===== config.mk =====
export PLATFORM = ihp-sg13g2
export DESIGN_NAME = layer_mixer
export DESIGN_NICKNAME = d
export VERILOG_FILES = /design/src/rtl/layer_mixer.sv
export SDC_FILE = /design/constraint.sdc
export NUM_CORES = 1
export LEC_CHECK = 0
export BUFFER_PORTS_ARGS = -buffer_cell sg13g2_buf_4
export CORE_ASPECT_RATIO = 1.25
export CORE_UTILIZATION = 40
export DETAILED_ROUTE_END_ITERATION = 12
export GPL_ROUTABILITY_DRIVEN = 0
export GPL_TIMING_DRIVEN = 0
export HOLD_SLACK_MARGIN = 0.1
export SETUP_SLACK_MARGIN = 0.05
export SLEW_MARGIN = 25
export SYNTH_ARGS = -nofsm -noshare
export SYNTH_HDL_FRONTEND = slang
export SYNTH_SLANG_ARGS = --single-unit

===== constraint.sdc =====
create_clock -name clk -period 3.2 [get_ports clk]
set_input_delay 0.16 -clock clk [delete_from_list [all_inputs] [get_ports clk]]
set_output_delay 0.16 -clock clk [all_outputs]
set_load 0.02 [all_outputs]

===== src/rtl/layer_mixer.sv =====
// layer_mixer: picks the highest-ranked requesting layer per pixel, with an optional 50% blend over the runner-up.
// The rank/enable/blend table is double-buffered and swapped at frame_start. Output latency is two cycles.
module layer_mixer #(
    parameter int NUM_LAYERS = 4,
    parameter int CW = 8,
    parameter logic [3*CW-1:0] BG_COLOR = '0,
    localparam int LW = (NUM_LAYERS > 2) ? $clog2(NUM_LAYERS) : 1
) (
    input  logic                       clk,
    input  logic                       rst,
    input  logic                       pix_valid_in,
    input  logic [NUM_LAYERS-1:0]      req,
    input  logic [NUM_LAYERS*3*CW-1:0] rgb_in,
    input  logic                       frame_start,
    input  logic                       cfg_wr,
    input  logic [LW-1:0]              cfg_layer,
    input  logic [LW-1:0]              cfg_rank,
    input  logic                       cfg_en,
    input  logic                       cfg_blend,
    output logic                       cfg_pending,
    output logic [CW-1:0]              red,
    output logic [CW-1:0]              green,
    output logic [CW-1:0]              blue,
    output logic                       pix_valid_out,
    output logic [LW-1:0]              top_layer,
    output logic                       top_hit
);
    localparam int PW = 3 * CW;

    logic [LW-1:0]         sh_rank_q  [NUM_LAYERS];
    logic [LW-1:0]         act_rank_q [NUM_LAYERS];
    logic [NUM_LAYERS-1:0] sh_en_q, sh_blend_q, act_en_q, act_blend_q;
    logic                  pend_q;
    logic                  wr_ok;

    assign wr_ok = cfg_wr && (int'(cfg_layer) < NUM_LAYERS);

    // Active takes the pre-write shadow when a write and a swap coincide.
    always_ff @(posedge clk or posedge rst) begin
        if (rst) begin
            for (int i = 0; i < NUM_LAYERS; i++) begin
                sh_rank_q[i]  <= LW'(i);
                act_rank_q[i] <= LW'(i);
            end
            sh_en_q     <= '1;
            act_en_q    <= '1;
            sh_blend_q  <= '0;
            act_blend_q <= '0;
            pend_q      <= 1'b0;
        end else begin
            if (frame_start) begin
                act_rank_q  <= sh_rank_q;
                act_en_q    <= sh_en_q;
                act_blend_q <= sh_blend_q;
            end
            if (wr_ok) begin
                sh_rank_q[cfg_layer]  <= cfg_rank;
                sh_en_q[cfg_layer]    <= cfg_en;
                sh_blend_q[cfg_layer] <= cfg_blend;
            end
            pend_q <= wr_ok | (pend_q & ~frame_start);
        end
    end

    assign cfg_pending = pend_q;

    logic [PW-1:0]         pix [NUM_LAYERS];
    logic [NUM_LAYERS-1:0] cand;
    logic [LW-1:0]         win_idx, win_rank, run_idx, run_rank;
    logic                  win_hit, run_hit;

    for (genvar g = 0; g < NUM_LAYERS; g++) begin : g_pix
        assign pix[g] = rgb_in[g*PW +: PW];
    end

    assign cand = req & act_en_q;

    // Ascending scan with >= lets the higher index win equal ranks.
    always_comb begin
        win_idx  = '0;
        win_rank = '0;
        win_hit  = 1'b0;
        run_idx  = '0;
        run_rank = '0;
        run_hit  = 1'b0;
        for (int i = 0; i < NUM_LAYERS; i++) begin
            if (cand[i] && (!win_hit || act_rank_q[i] >= win_rank)) begin
                win_idx  = LW'(i);
                win_rank = act_rank_q[i];
                win_hit  = 1'b1;
            end
        end
        for (int i = 0; i < NUM_LAYERS; i++) begin
            if (cand[i] && LW'(i) != win_idx && (!run_hit || act_rank_q[i] >= run_rank)) begin
                run_idx  = LW'(i);
                run_rank = act_rank_q[i];
                run_hit  = 1'b1;
            end
        end
    end

    logic          s1_valid_q, s1_hit_q, s1_blend_q;
    logic [LW-1:0] s1_idx_q;
    logic [PW-1:0] s1_win_q, s1_under_q;
    logic [PW-1:0] s1_win_d, s1_under_d;
    logic          s1_blend_d;

    assign s1_win_d   = win_hit ? pix[win_idx] : BG_COLOR;
    assign s1_under_d = run_hit ? pix[run_idx] : BG_COLOR;
    assign s1_blend_d = win_hit & act_blend_q[win_idx];

    always_ff @(posedge clk or posedge rst) begin
        if (rst) begin
            s1_valid_q <= 1'b0;
            s1_hit_q   <= 1'b0;
            s1_blend_q <= 1'b0;
            s1_idx_q   <= '0;
            s1_win_q   <= '0;
            s1_under_q <= '0;
        end else begin
            s1_valid_q <= pix_valid_in;
            s1_hit_q   <= win_hit;
            s1_blend_q <= s1_blend_d;
            s1_idx_q   <= win_idx;
            s1_win_q   <= s1_win_d;
            s1_under_q <= s1_under_d;
        end
    end

    logic [CW:0]   sum [3];
    logic [PW-1:0] avg;

    for (genvar c = 0; c < 3; c++) begin : g_avg
        assign sum[c] = {1'b0, s1_win_q[c*CW +: CW]} + {1'b0, s1_under_q[c*CW +: CW]};
        assign avg[c*CW +: CW] = sum[c][CW:1];
    end

    logic [PW-1:0] rgb_q, rgb_d;
    logic          pv_q, hit_q, hit_d;
    logic [LW-1:0] top_q, top_d;

    assign rgb_d = !s1_valid_q ? '0 : (s1_blend_q ? avg : s1_win_q);
    assign hit_d = s1_valid_q & s1_hit_q;
    assign top_d = hit_d ? s1_idx_q : '0;

    always_ff @(posedge clk or posedge rst) begin
        if (rst) begin
            rgb_q <= '0;
            pv_q  <= 1'b0;
            hit_q <= 1'b0;
            top_q <= '0;
        end else begin
            rgb_q <= rgb_d;
            pv_q  <= s1_valid_q;
            hit_q <= hit_d;
            top_q <= top_d;
        end
    end

    assign {red, green, blue} = rgb_q;
    assign pix_valid_out      = pv_q;
    assign top_hit            = hit_q;
    assign top_layer          = top_q;
endmodule


== After elaboration in Yosys (flattened, before gate mapping) ==
Cells that the tools add are included.

* Bits in registers: 114
* Bits of input ports: 111
* Output and inout bits: 29
* Word-level logic and storage cells: 116

* $add $sub $neg: 3
* $lt $le $gt $ge: 13
* Equal/unequal tests: 3
* Multiplexer cells: 40
* Bitwise operators: 9
* Reduce and logical (&&, ||, !) cells: 25

{| class="wikitable"
|+ Operators by type and width
! kind !! number
|-
| $mux W24 || 8
|-
| $bmux W24 S2 || 2
|-
| $add A8 B8 Y9 || 3
|-
| $mux W2 || 12
|-
| $ge A2 B2 Y1 || 6
|-
| $logic_and A1 B1 Y1 || 12
|-
| $mux W1 || 12
|-
| $ge A3 B3 Y1 const B || 3
|-
| $not A2 Y3 || 3
|-
| $bwmux W4 || 2
|-
| $bwmux W8 || 1
|-
| $logic_not A1 Y1 || 6
|-
| $logic_or A1 B1 Y1 || 6
|-
| $lt A2 B3 Y1 const B || 2
|-
| $and A4 B4 Y4 || 1
|-
| $demux W2 S2 || 1
|-
| $ne A2 B2 Y1 const A || 2
|-
| $and A1 B1 Y1 || 3
|-
| $lt A3 B1 Y1 const B || 1
|-
| $bmux W1 S2 || 1
|-
| $demux W1 S2 || 1
|-
| $ge A2 B1 Y1 const B || 1
|-
| $ne A1 B2 Y1 const A || 1
|-
| $reduce_bool A2 Y1 || 1
|-
| other kinds (2) || 2
|}

== Logic depth before layout (Yosys ltp) ==
Gate-level depths: netlist of the first run.

* Word-level depth: 34
* Mapped depth: 15
* Gate-level depth less buffers: 10

== Worst setup path before layout of the first run ==
Ideal clock, no wire load.

* Path type: register -> register
* Start point: reg act_en_q[1]
* End point: reg s1_under_q[10]
* Setup time: 0.123 ns
* Arrival: 1.717 ns
* Data required time: 3.077 ns
* Slack: 1.360 ns
* Stages on the path, launching flop included: 16
* Path buffers: 5
* Period minus slack after synthesis: 1.840 ns
* Cell sequence: dfrbpq_1 -> nand3b_1 -> buf_2 -> nand2_2 -> nor4_1 -> a21oi_1 -> nand3_1 -> buf_4 -> mux2_2 -> a221oi_1 -> nand2b_1 -> buf_8 -> and3_1 -> buf_8 -> buf_8 -> a21oi_1

* Cells in the longest elaborated chain, start to end: 31
* Elaborated cells between the ends (all ways): 52
* Classes of those cells: order compare: 5; eq/ne: 3; mux: 21; bitwise: 2; reduce/logical: 21

{| class="wikitable"
|+ RTL lines
! what !! line !! text
|-
| from (decl) || 32 || <nowiki>logic [NUM_LAYERS-1:0] sh_en_q, sh_blend_q, act_en_q, act_blend_q;</nowiki>
|-
| from (signal assigned) || 53 || <nowiki>act_en_q <= sh_en_q;</nowiki>
|-
| $and A4 B4 Y4 * || 76 || <nowiki>assign cand = req & act_en_q;</nowiki>
|-
| $logic_and A1 B1 Y1 * || 87 || <nowiki>if (cand[i] && (!win_hit || act_rank_q[i] >= win_rank)) begin</nowiki>
|-
| $mux W2 or $mux W1 (tied branches) || 87 ||
|-
| $ge A2 B2 Y1 or $logic_not A1 Y1 (tied branches) || 87 ||
|-
| $logic_or A1 B1 Y1 || 87 ||
|-
| $logic_and A1 B1 Y1 || 87 ||
|-
| $mux W2 or $mux W1 (tied branches) || 87 ||
|-
| $ge A2 B2 Y1 or $logic_not A1 Y1 (tied branches) || 87 ||
|-
| [... 3 more ...] || n/a ||
|-
| named net win_idx[1] || 69 || <nowiki>logic [LW-1:0] win_idx, win_rank, run_idx, run_rank;</nowiki>
|-
| [... 12 more ...] || n/a ||
|-
| $logic_or A1 B1 Y1 || 94 || <nowiki>if (cand[i] && LW'(i) != win_idx && (!run_hit || act_rank_q[i] >= run_rank)) begin</nowiki>
|-
| $logic_and A1 B1 Y1 || 94 ||
|-
| $mux W2 || 94 ||
|-
| $not A2 Y3 (implied by the code) || 109 || <nowiki>assign s1_under_d = run_hit ? pix[run_idx] : BG_COLOR;</nowiki>
|-
| $bmux W24 S2 || 109 ||
|-
| $mux W24 (implied by the code) (2 in series) || 109 ||
|-
| $mux W24 * || 109 ||
|-
| named net s1_under_d[10] || 105 || <nowiki>logic [PW-1:0] s1_win_d, s1_under_d;</nowiki>
|-
| to (signal assigned) || 126 || <nowiki>s1_under_q <= s1_under_d;</nowiki>
|-
| to (decl) || 104 || <nowiki>logic [PW-1:0] s1_win_q, s1_under_q;</nowiki>
|}

Mark *: on every way through the listed nets, which the timed path passes. The rest lies on a longest branch. The select of a mux whose other input is x is not followed.
A chain may end at the register's enable or synchronous reset.

== Final worst setup path of the first run ==
* Start point: reg act_en_q[0]
* End point: reg s1_win_q[18]

* Cells in the longest elaborated chain, start to end: 19
* Elaborated cells between the ends (all ways): 28
* Classes of those cells: order compare: 3; mux: 14; bitwise: 2; reduce/logical: 9

{| class="wikitable"
|+ RTL lines
! what !! line !! text
|-
| $and A4 B4 Y4 * || 76 ||
|-
| $mux W2 or $mux W1 (tied branches) || 87 ||
|-
| $ge A2 B2 Y1 or $logic_not A1 Y1 (tied branches) || 87 ||
|-
| $logic_or A1 B1 Y1 || 87 ||
|-
| $logic_and A1 B1 Y1 || 87 ||
|-
| $mux W2 or $mux W1 (tied branches) || 87 ||
|-
| $ge A2 B2 Y1 or $logic_not A1 Y1 (tied branches) || 87 ||
|-
| $logic_or A1 B1 Y1 || 87 ||
|-
| [... 3 more ...] || n/a ||
|-
| $logic_or A1 B1 Y1 || 87 ||
|-
| $logic_and A1 B1 Y1 || 87 ||
|-
| $mux W2 || 87 ||
|-
| $not A2 Y3 (implied by the code) || 108 || <nowiki>assign s1_win_d = win_hit ? pix[win_idx] : BG_COLOR;</nowiki>
|-
| $bmux W24 S2 || 108 ||
|-
| $mux W24 (implied by the code) (2 in series) || 108 ||
|-
| $mux W24 * || 108 ||
|-
| named net s1_win_d[18] || 105 ||
|-
| to (signal assigned) || 125 || <nowiki>s1_win_q <= s1_win_d;</nowiki>
|-
| to (decl) || 104 ||
|}

Marks and branches as above.

==> results.sh, run 1 <==
export IMPL_status="finished with violations"
export IMPL_violations="max-fanout violations"
export IMPL_start_kind="flip-flop"
export IMPL_ys_types=32
export IMPL_synth_nets=893
export IMPL_cell_chosen_for_the_clock_root="sg13g2_buf_8"
export IMPL_pin_count_of_the_biggest_net_entering_global_routing=17
export IMPL_yosysSeqAreaShare_pct=46.27
export IMPL_syn_inst=782
export IMPL_synth_largest_area_cell="sg13g2_dfrbpq_1"
export IMPL_cts_buffers=49
export IMPL_tritoncts="built"
export IMPL_area_growth_syn_to_fin_pct=50.41
export IMPL_power_density_nw_per_um2=409.7
export IMPL_multi_input_area_sq_um=5830
export IMPL_grt_overflow=0
export IMPL_number_of_h_tree_levels=5
export IMPL_rsz0062_at_grt="false"
export IMPL_postRouteWirelength_um=32930
export IMPL_mappedNetlistArea_sq_um=12070
export IMPL_clock_tree_buffer_depth=3
export IMPL_die_w_um=190.4
export IMPL_finalHoldWorstSlack_ns=0.1233
export IMPL_metal2Wirelength_um=18440
export IMPL_post_route_cells_drive_above_1_share_pct=18.56
export IMPL_max_clock_freq_mhz=339.5
export IMPL_internal_power_uw=5457
export IMPL_grt_first_pass_wirelength_um=49050
export IMPL_timing_final_crit_share_pct=92.05
export IMPL_peakVddDrop_v=0.007287
export IMPL_routed_wire_length_per_instance_um=28.17
export IMPL_critPathCaptureType="flip-flop"
export IMPL_power_total_uw=7439
export IMPL_share_clk_of_total_power_pct=27.9
export IMPL_measured_slew_at_the_worst_slew_check_pin_ns=0.3945
export IMPL_fp_coreArea_sq_um=29890
export IMPL_dieArea_sq_um=43640
export IMPL_drt_first_iter_violations=585
export IMPL_pwr_share_seq_pct=37.9
export IMPL_critical_path_peak_fanout=8
export IMPL_hpwl_um=24370
export IMPL_final_net_count=1268
export IMPL_grt_antenna_before_repair=0
export IMPL_fanout_violations=1
export IMPL_detail_route_drc_violations=0
export IMPL_timing_final_max_slew_violations=0
export IMPL_io_buffers=138
export IMPL_clock_skew_ns=0.01183
export IMPL_antennaDiodeCount=0
export IMPL_setup_viol_count_final=0
export IMPL_worstPathRequired_ns=3.45
export IMPL_cp_slowest_cell="sg13g2_dlygate4sd3_1"
export IMPL_setup_tns_ns=0
export IMPL_die_height_um=229.2
export IMPL_slew_headroom_pct=84.27
export IMPL_metal3_length_um=11580
export IMPL_cpLargestDelayFamily="buffers and inverters"
export IMPL_rows=51
export IMPL_via_per_inst=6.157
export IMPL_global_route_usage_total_pct=10.09
export IMPL_drv_max_cap_violation_count=0
export IMPL_metal4RoutedLength_um=2909
export IMPL_hold_viol_final=0
export IMPL_clkTransAtPathRegs_ns=0.02
export IMPL_clk_latency_ns=0.37
export IMPL_cpMostUsedCell="sg13g2_buf_2"
export IMPL_starting_density_of_the_core_pct=40.39
export IMPL_critical_path_max_stage_delay_ns=0.39
export IMPL_syn_avg_cell_area_sq_um=15.44
export IMPL_tap_cells=0
export IMPL_worstHoldPathType="in -> reg"
export IMPL_cp_arrival_ns=3.20
export IMPL_synth_top_cells_by_area="sg13g2_dfrbpq_1 (46%), sg13g2_mux2_1 (6.8%), sg13g2_a21oi_1 (6.5%)"
export IMPL_synthesis_yosys_warnings=1
export IMPL_drt_pass1_iterations=5
export IMPL_crit_chain="nand3b_1 -> buf_4 -> buf_2 -> or3_1 -> nand4_1 -> o21ai_1 -> buf_2 -> buf_2 -> nand2_1 -> buf_1 -> buf_2 -> buf_1 -> buf_2 -> nor2_1 -> nor3_1 -> a21oi_1 -> dlygate4sd3_1 -> nor2_1 -> dlygate4sd3_1"
export IMPL_n_fill_cell=1507
export IMPL_routed_via_count=7198
export IMPL_most_common_library_cell_in_the_layout_ignoring_fill_and_taps="sg13g2_buf_4"
export IMPL_via_count_of_the_first_global_routing_pass=6937
export IMPL_cts_num_sinks=114
export IMPL_area_sequential_sq_um=5585
export IMPL_pin_count=140
export IMPL_power_leakage_uw=0.9079
export IMPL_path_class="reg -> reg"
export IMPL_p_sw_share_pct=26.63
export IMPL_critical_path_buf_inv_count=10
export IMPL_finalWorstPathRequiredPeriod_ns=2.946
export IMPL_synth_ff_latch_count=114
export IMPL_layout_cells_most_common_list="sg13g2_buf_4 (142), sg13g2_dlygate4sd3_1 (126), sg13g2_dfrbpq_1 (114), sg13g2_nor2_1 (101), sg13g2_buf_1 (88)"
export IMPL_power_share_combinational_pct=34.2
export IMPL_synthDominantCellAreaShare_pct=46.27
export IMPL_netSwitchingPower_uw=1981
export IMPL_route_antenna_remaining_nets=0
synth_stat cells, drive strengths merged:
cell / number
nand4: 5
nand3b: 9
buf: 54
o21ai: 77
a22oi: 32
and2: 12
nand3: 38
mux2: 46
nand2b: 13
nor2b: 8
xnor2: 22
a21oi: 88
dfrbpq: 114
a221oi: 6
nor2: 101
nand2: 58
nor3: 36
inv: 27
and3: 3
or2: 10
a21o: 8
or3: 1
nor4: 3
xor2: 10
and4: 1
worst reg2reg max path: stages (launching register included):
cell and delay, ns:
sg13g2_dfrbpq_1 0.20, sg13g2_nand3b_1 0.09, sg13g2_buf_4 0.10, sg13g2_buf_2 0.13
sg13g2_or3_1 0.11, sg13g2_nand4_1 0.16, sg13g2_o21ai_1 0.16, sg13g2_buf_2 0.12
sg13g2_buf_2 0.14, sg13g2_nand2_1 0.06, sg13g2_buf_1 0.08, sg13g2_buf_2 0.12
sg13g2_buf_1 0.14, sg13g2_buf_2 0.16, sg13g2_nor2_1 0.08, sg13g2_nor3_1 0.06
sg13g2_a21oi_1 0.10, sg13g2_dlygate4sd3_1 0.40, sg13g2_nor2_1 0.04, sg13g2_dlygate4sd3_1 0.38
layer usage:
metal   global-route usage [%]  vias up  part of all wire, %
Metal3                   12.64      345                   35
Metal2                   28.50     3272                   56
Metal5                       0        -               0.0030
Metal4                   1.259        2                  8.8
Metal1                       -     3579                    -
layout make-up:
| class | count | area share (%) |
|---|---|---|
| plain buffers | 54 | 2.808 |
| clock buffers | 49 | 8.284 |
| clock inverters | 14 | 0.4197 |
| inverters | 27 | 0.8094 |
| multi-input cells | 587 | 32.11 |
| flip-flops and latches | 114 | 30.76 |
| repair buffers | 324 | 24.81 |
flip-flops by register name, summed over array words and instances, names as in the netlist:
register       cells
top_layer          2
sh_blend_q         4
s1_under_q        24
sh_rank_q          8
act_blend_q        4
s1_win_q          24
act_rank_q         8
pix_valid_out      1
s1_valid_q         1
sh_en_q            4
rgb_q             24
s1_idx_q           2
s1_blend_q         1
top_hit            1
s1_hit_q           1
cfg_pending        1
act_en_q           4
path summary, 6_finish.rpt:
kind	startpoint	to	slack [ns]	depth (start not counted)
hold / removal	rgb_in[36]	s1_under_q[12]$_DFF_PP0_	0.12	4
min in group asynchronous	rst	sh_blend_q[0]$_DFFE_PP0P_	0.29	3
setup / recovery	act_en_q[0]$_DFFE_PP1P_	s1_win_q[18]$_DFF_PP0_	0.25	19
setup reg to reg	act_en_q[0]$_DFFE_PP1P_	s1_win_q[18]$_DFF_PP0_	0.25	19
hold reg to reg	s1_valid_q$_DFF_PP0_	pix_valid_out$_DFF_PP0_	0.21	0
max in group asynchronous	rst	sh_blend_q[3]$_DFFE_PP0P_	2.18	6
power by group through the flow:
| stage | Combinational, uW | Sequential, uW | Clock, uW |
|---|---|---|---|
| after floorplan | 1300 | 2870 | 0 |
| after global placement | 1930 | 2840 | 0 |
| after detailed placement | 2030 | 2830 | 0 |
| after CTS | 2480 | 2820 | 2100 |
| after global routing | 2750 | 2860 | 2180 |
| final | 2540 | 2820 | 2070 |
stage by stage:
stage          util, %  setup WS, ns  cell area (sq um)  std cells
2_1_floorplan        -        0.8768              12070        782
3_3_place_gp     47.09        0.1111              14070        920
3_5_place_dp     48.52        0.6262              14500        979
4_1_cts          60.53        0.1007              18090       1165
5_1_grt          60.75       0.08591              18160       1169
6_report         60.75        0.2543              18160       1169
logic make-up (layout without fill, tap and decap cells):
family	Yosys count	after routing	share of synthesized area, %
muxes	46	46	6.930
and+or+nand+nor	298	298	20.62
AOI/OAI and AO/OA	211	211	16.89
buffers and inverters	81	468	5.442
xor gates and xnor gates	32	32	3.848
DFF	114	114	46.27
timing repair:
action | in CTS | in global routing
endpoints found under the hold margin | 66 | 2
setup endpoints to repair | 0 | 31
gates resized for setup | 0 | 5
setup buffers | 0 | 1
hold buffers | 123 | 3
Note: power is estimated with default switching activity, not from simulation.
==> run 2: changes to the inputs <==
==> constraint.sdc (replaced) <==
create_clock -name clk -period 3.5 [get_ports clk]
set_input_delay 0.175 -clock clk [delete_from_list [all_inputs] [get_ports clk]]
set_output_delay 0.175 -clock clk [all_outputs]
set_load 0.02 [all_outputs]
==> results.sh, run 2 (same netlist as run 1, synthesis figures left out) <==
export IMPL_cts_num_sinks=114
export IMPL_violations="max-fanout violations"
export IMPL_layout_cells_most_common_list="sg13g2_buf_4 (142), sg13g2_dfrbpq_1 (114), sg13g2_dlygate4sd3_1 (114), sg13g2_nor2_1 (101), sg13g2_buf_1 (91)"
export IMPL_starting_density_of_the_core_pct=40.39
export IMPL_hpwl_um=24370
export IMPL_pin_count=140
export IMPL_cts_buffers=49
export IMPL_measured_slew_at_the_worst_slew_check_pin_ns=0.3945
export IMPL_hold_viol_final=0
export IMPL_io_buffers=138
export IMPL_fanout_violations=1
export IMPL_path_class="reg -> reg"
export IMPL_grtUsagemetal2_pct=28.42
export IMPL_clkTransAtPathRegs_ns=0.02
export IMPL_rsz0062_at_grt="false"
export IMPL_registers_with_the_highest_flip_flop_counts="rgb_q (24), s1_under_q (24), s1_win_q (24)"
export IMPL_rows=51
export IMPL_critical_path_peak_fanout=8
export IMPL_routed_via_count=7209
export IMPL_tap_cells=0
export IMPL_power_leakage_uw=0.9129
export IMPL_metal3_length_um=11670
export IMPL_number_of_h_tree_levels=5
export IMPL_timing_final_max_slew_violations=0
export IMPL_critPathCaptureType="flip-flop"
export IMPL_routed_wire_length_per_instance_um=28.46
export IMPL_status="finished with violations"
export IMPL_metal4RoutedLength_um=2856
export IMPL_slew_headroom_pct=84.27
export IMPL_finalWorstPathRequiredPeriod_ns=3.209
export IMPL_top_usage_layer="Metal2"
export IMPL_pin_count_of_the_biggest_net_entering_global_routing=17
export IMPL_timing_final_crit_share_pct=91.67
export IMPL_grt_overflow=0
export IMPL_fp_coreArea_sq_um=29890
export IMPL_postRouteWirelength_um=32890
export IMPL_antennaDiodeCount=0
export IMPL_gr_usage_metal4_pct=1.269
export IMPL_placed_cell_area_sq_um=14500
export IMPL_drt_pass1_iterations=4
export IMPL_layout_setup_ws_ns=0.2914
export IMPL_dieArea_sq_um=43640
export IMPL_global_route_usage_total_pct=10.08
export IMPL_via_per_inst=6.236
export IMPL_die_height_um=229.2
export IMPL_critical_path_max_stage_delay_ns=0.42
export IMPL_post_route_cells_drive_above_1_share_pct=18.43
export IMPL_start_kind="flip-flop"
export IMPL_finalHoldWorstSlack_ns=0.1205
export IMPL_max_clock_freq_mhz=311.7
export IMPL_critical_path_buf_inv_count=10
export IMPL_cp_slowest_cell="sg13g2_dlygate4sd3_1"
export IMPL_power_density_nw_per_um2=374.9
export IMPL_clk_latency_ns=0.37
export IMPL_area_growth_syn_to_fin_pct=48.67
export IMPL_clock_skew_ns=0.01389
export IMPL_cell_chosen_for_the_clock_root="sg13g2_buf_8"
export IMPL_gr_usage_metal3_pct=12.66
export IMPL_route_antenna_remaining_nets=0
export IMPL_pre_cts_slack_ns=0.9237
export IMPL_crit_chain="nand3b_1 -> buf_4 -> buf_1 -> or3_1 -> nand4_1 -> o21ai_1 -> buf_2 -> buf_2 -> nand2_1 -> buf_1 -> buf_1 -> buf_1 -> buf_1 -> nor2_1 -> nor3_1 -> a21oi_1 -> dlygate4sd3_1 -> nor2_1 -> dlygate4sd3_1"
export IMPL_peakVddDrop_v=0.006043
export IMPL_setup_viol_count_final=0
export IMPL_cpMostUsedCell="sg13g2_buf_1"
export IMPL_via_count_of_the_first_global_routing_pass=6923
export IMPL_die_w_um=190.4
export IMPL_worstPathRequired_ns=3.75
export IMPL_metal2Wirelength_um=18350
export IMPL_grt_first_pass_wirelength_um=48910
export IMPL_clock_tree_buffer_depth=3
export IMPL_final_cell_area_sq_um=17950
export IMPL_drt_first_iter_violations=622
export IMPL_worstHoldPathType="in -> reg"
export IMPL_final_net_count=1255
export IMPL_cp_arrival_ns=3.46
export IMPL_setup_tns_ns=0
export IMPL_most_common_library_cell_in_the_layout_ignoring_fill_and_taps="sg13g2_buf_4"
export IMPL_tritoncts="built"
export IMPL_drv_max_cap_violation_count=0
export IMPL_detail_route_drc_violations=0
export IMPL_grt_antenna_before_repair=0
export IMPL_cpLargestDelayFamily="buffers and inverters"
export IMPL_final_core_utilization_pct=60.04
[run 2: cell count changes in the layout (fill, tap and decap cells not counted)]
cell,previous run,this run
sg13g2_buf_2,18,14
sg13g2_dlygate4sd3_1,126,114
sg13g2_buf_1,88,91
[run 2: what timing repair did]
action,CTS,global route
hold buffers,112,2
setup buffers,0,0
resized for setup,0,1
endpoints found under the setup margin,0,1
hold endpoints to repair,66,1
[run 2: per-stage QoR]
step           total power [uW]  std cells
2_1_floorplan              3810        782
3_3_place_gp               4362        920
3_5_place_dp               4444        979
4_1_cts                    6702       1154
5_1_grt                    7050       1156
6_report                   6728       1156
[run 2: final timing paths]
kind | depth (start not counted) | endpoint | start | slack (ns)
max in group asynchronous | 6 | sh_blend_q[3]$_DFFE_PP0P_ | rst | 2.46
worst max-delay path | 19 | s1_win_q[17]$_DFF_PP0_ | act_en_q[0]$_DFFE_PP1P_ | 0.29
worst max register to register | 19 | s1_win_q[17]$_DFF_PP0_ | act_en_q[0]$_DFFE_PP1P_ | 0.29
min in group asynchronous | 3 | sh_blend_q[0]$_DFFE_PP0P_ | rst | 0.32
worst min-delay path | 4 | s1_under_q[13]$_DFF_PP0_ | rgb_in[13] | 0.12
worst min register to register | 0 | pix_valid_out$_DFF_PP0_ | s1_valid_q$_DFF_PP0_ | 0.21
[run 2: cell type report]
type	instances	area (sq um)
Buffer	54	509.8
Clock buffer	49	1504
Clock inverter	14	76.20
Fill cell	1533	11940
Inverter	27	147.0
Multi-Input combinational cell	587	5830
Sequential cell	114	5585
Timing Repair Buffer	311	4295
[run 2: worst register-to-register path, delay by kind of cell, from the launching register on]
kind | cells | stage delay [ns]
AND/OR/NAND/NOR | 7 | 0.69
buffers and inverters | 10 | 1.91
AO/OA/AOI/OAI | 2 | 0.29
flip-flops | 1 | 0.20
[run 2: power by group]
part	switching [uW]	internal, uW	total [uW]
Clock	531	1360	1900
Sequential	195	2380	2580
Combinational	1080	1180	2250
[run 2: metal layers]
layer,share of wire [%],up-vias
Metal1,-,3563
Metal2,56,3283
Metal3,35,361
Metal4,8.7,2
Metal5,0.061,-
==> run 3: changes to the inputs <==
--- a/config.mk
+++ b/config.mk
@@ -6,12 +6,15 @@
 export NUM_CORES = 1
 export LEC_CHECK = 0
 export BUFFER_PORTS_ARGS = -buffer_cell sg13g2_buf_4
+export CELL_PAD_IN_SITES_DETAIL_PLACEMENT = 1
+export CELL_PAD_IN_SITES_GLOBAL_PLACEMENT = 2
 export CORE_ASPECT_RATIO = 1.25
-export CORE_UTILIZATION = 40
+export CORE_UTILIZATION = 39
 export DETAILED_ROUTE_END_ITERATION = 12
 export GPL_ROUTABILITY_DRIVEN = 0
 export GPL_TIMING_DRIVEN = 0
 export HOLD_SLACK_MARGIN = 0.1
+export PLACE_DENSITY_LB_ADDON = 0.1
 export SETUP_SLACK_MARGIN = 0.05
 export SLEW_MARGIN = 25
 export SYNTH_ARGS = -nofsm -noshare
==> results.sh, run 3 (same netlist as run 1, synthesis figures left out) <==
export IMPL_fp_coreArea_sq_um=30260
export IMPL_global_route_usage_total_pct=11.38
export IMPL_cell_chosen_for_the_clock_root="sg13g2_buf_8"
export IMPL_max_clock_freq_mhz=309.5
export IMPL_fanout_violations=1
export IMPL_status="finished with violations"
export IMPL_timing_final_crit_share_pct=92.33
export IMPL_starting_density_of_the_core_pct=39.89
export IMPL_drt_first_iter_violations=495
export IMPL_final_core_utilization_pct=59.23
export IMPL_cp_slowest_cell="sg13g2_dlygate4sd3_1"
export IMPL_worst_r2r_startpoint="act_en_q[0]$_DFFE_PP1P_"
export IMPL_worst_r2r_path_depth=19
export IMPL_cts_buffers=49
export IMPL_start_kind="flip-flop"
export IMPL_area_growth_syn_to_fin_pct=48.47
export IMPL_placed_cells_incl_taps=978
export IMPL_post_route_cells_drive_above_1_share_pct=18.46
export IMPL_timing_final_max_slew_violations=0
export IMPL_measured_slew_at_the_worst_slew_check_pin_ns=0.4680
export IMPL_n_fill_cell=1967
export IMPL_setup_viol_count_final=0
export IMPL_finalHoldWorstSlack_ns=0.1268
export IMPL_pin_count_of_the_biggest_net_entering_global_routing=17
export IMPL_gr_usage_metal4_pct=1.166
export IMPL_grtUsagemetal2_pct=32.10
export IMPL_r2r_end="s1_win_q[22]$_DFF_PP0_"
export IMPL_rsz0062_at_grt="false"
export IMPL_slew_headroom_pct=81.34
export IMPL_hold_viol_final=0
export IMPL_clk_latency_ns=0.37
export IMPL_peakVddDrop_v=0.009462
export IMPL_power_leakage_uw=0.8163
export IMPL_critPathCaptureType="flip-flop"
export IMPL_clock_tree_buffer_depth=3
export IMPL_routed_wire_length_per_instance_um=32.88
export IMPL_postRouteWirelength_um=37950
export IMPL_rows=51
export IMPL_path_class="reg -> reg"
export IMPL_gr_usage_metal3_pct=14.11
export IMPL_via_per_inst=6.471
export IMPL_antennaDiodeCount=0
export IMPL_detail_route_drc_violations=0
export IMPL_hpwl_um=28000
export IMPL_hold_path_depth=4
export IMPL_holdCritStartpoint="rgb_in[14]"
export IMPL_final_net_count=1253
export IMPL_dieArea_sq_um=44570
export IMPL_tritoncts="built"
export IMPL_drt_pass1_iterations=4
export IMPL_grt_first_pass_wirelength_um=56840
export IMPL_regToRegSetupSlack_ns=0.27
export IMPL_route_antenna_remaining_nets=0
export IMPL_power_density_nw_per_um2=379.3
export IMPL_routed_via_count=7467
export IMPL_clock_skew_ns=0.01130
export IMPL_cp_arrival_ns=3.48
export IMPL_clkTransAtPathRegs_ns=0.02
export IMPL_number_of_h_tree_levels=5
export IMPL_setup_tns_ns=0
export IMPL_die_height_um=231.7
export IMPL_drv_max_cap_violation_count=0
export IMPL_critical_path_peak_fanout=8
export IMPL_grt_antenna_before_repair=0
export IMPL_hold_end="s1_under_q[14]$_DFF_PP0_"
export IMPL_top_usage_layer="Metal2"
export IMPL_critical_path_max_stage_delay_ns=0.41
export IMPL_via_count_of_the_first_global_routing_pass=7521
export IMPL_crit_chain="nand3b_1 -> buf_4 -> buf_1 -> or3_1 -> nand4_1 -> o21ai_1 -> buf_2 -> buf_2 -> nand2_1 -> buf_1 -> buf_1 -> buf_1 -> buf_1 -> nor2_1 -> nor3_1 -> a21oi_1 -> dlygate4sd3_1 -> nor2_1 -> dlygate4sd3_1"
export IMPL_io_buffers=138
export IMPL_cpMostUsedCell="sg13g2_buf_1"
export IMPL_worstHoldPathType="in -> reg"
export IMPL_most_common_library_cell_in_the_layout_ignoring_fill_and_taps="sg13g2_buf_4"
export IMPL_instances_no_fill=1154
export IMPL_finalWorstPathRequiredPeriod_ns=3.232
export IMPL_worstPathRequired_ns=3.75
export IMPL_pin_count=140
export IMPL_die_w_um=192.4
export IMPL_registers_with_the_highest_flip_flop_counts="rgb_q (24), s1_under_q (24), s1_win_q (24)"
export IMPL_violations="max-fanout violations"
export IMPL_layout_cells_most_common_list="sg13g2_buf_4 (142), sg13g2_dfrbpq_1 (114), sg13g2_dlygate4sd3_1 (113), sg13g2_nor2_1 (101), sg13g2_buf_1 (90)"
export IMPL_grt_overflow=0
export IMPL_cts_repair_timing_setup_buffer_count=0
export IMPL_cts_num_sinks=114
export IMPL_tap_cells=0
[run 3: final cells by class]
| cell class | instances | area, sq um | area share, % |
|---|---|---|---|
| flip-flops and latches | 114 | 5585 | 31.16 |
| multi-input cells | 587 | 5830 | 32.53 |
| plain buffers | 54 | 509.8 | 2.845 |
| repair buffers | 309 | 4271 | 23.83 |
| clock inverters | 14 | 76.20 | 0.4252 |
| inverters | 27 | 147.0 | 0.8200 |
| clock buffers | 49 | 1504 | 8.392 |
[run 3: report_power, final]
group	switching, uW	internal, uW
clock	553	1360
sequential	205	2380
combinational	1140	1150
[run 3: routing by layer]
metal | wire [um] | share of wire (%) | vias to the layer above
Metal3 | 13010 | 34 | 384
Metal4 | 3079 | 8.1 | 0
Metal5 | 0 | 0 | -
Metal2 | 21860 | 58 | 3532
Metal1 | - | - | 3551
[run 3: what timing repair did]
action	CTS	global route
gates resized for setup	0	1
setup endpoints to repair	0	8
hold endpoints to repair	67	4
hold buffers	105	8
[run 3: stage by stage]
stage	power (uW)	worst slack, ns	area [sq um]
floorplan	3810	1.162	12070
global placement	4390	0.4277	14070
detailed placement	4508	0.7911	14500
CTS	6749	0.2867	17790
global route	7126	0.06122	17920
finish	6799	0.2685	17920
[run 3: how the worst max path moves through the flow]
stage                                  from                         end  cells past startpoint
finish              act_en_q[0]$_DFFE_PP1P_      s1_win_q[22]$_DFF_PP0_                     19
global route        act_en_q[0]$_DFFE_PP1P_      s1_win_q[10]$_DFF_PP0_                     19
CTS                 act_en_q[0]$_DFFE_PP1P_      s1_win_q[19]$_DFF_PP0_                     19
detailed placement  act_en_q[0]$_DFFE_PP1P_     s1_under_q[5]$_DFF_PP0_                     18
global placement                        rst          rgb_q[8]$_DFF_PP0_                      2
floorplan                               rst  act_blend_q[0]$_DFFE_PP0P_                      1
[run 3: worst max-delay path, delay by kind of cell, from the launching register on]
family,cells,cell delay [ns]
buffers and inverters,10,1.90
and+or+nand+nor,7,0.66
AOI/OAI and AO/OA,2,0.32
DFF,1,0.22
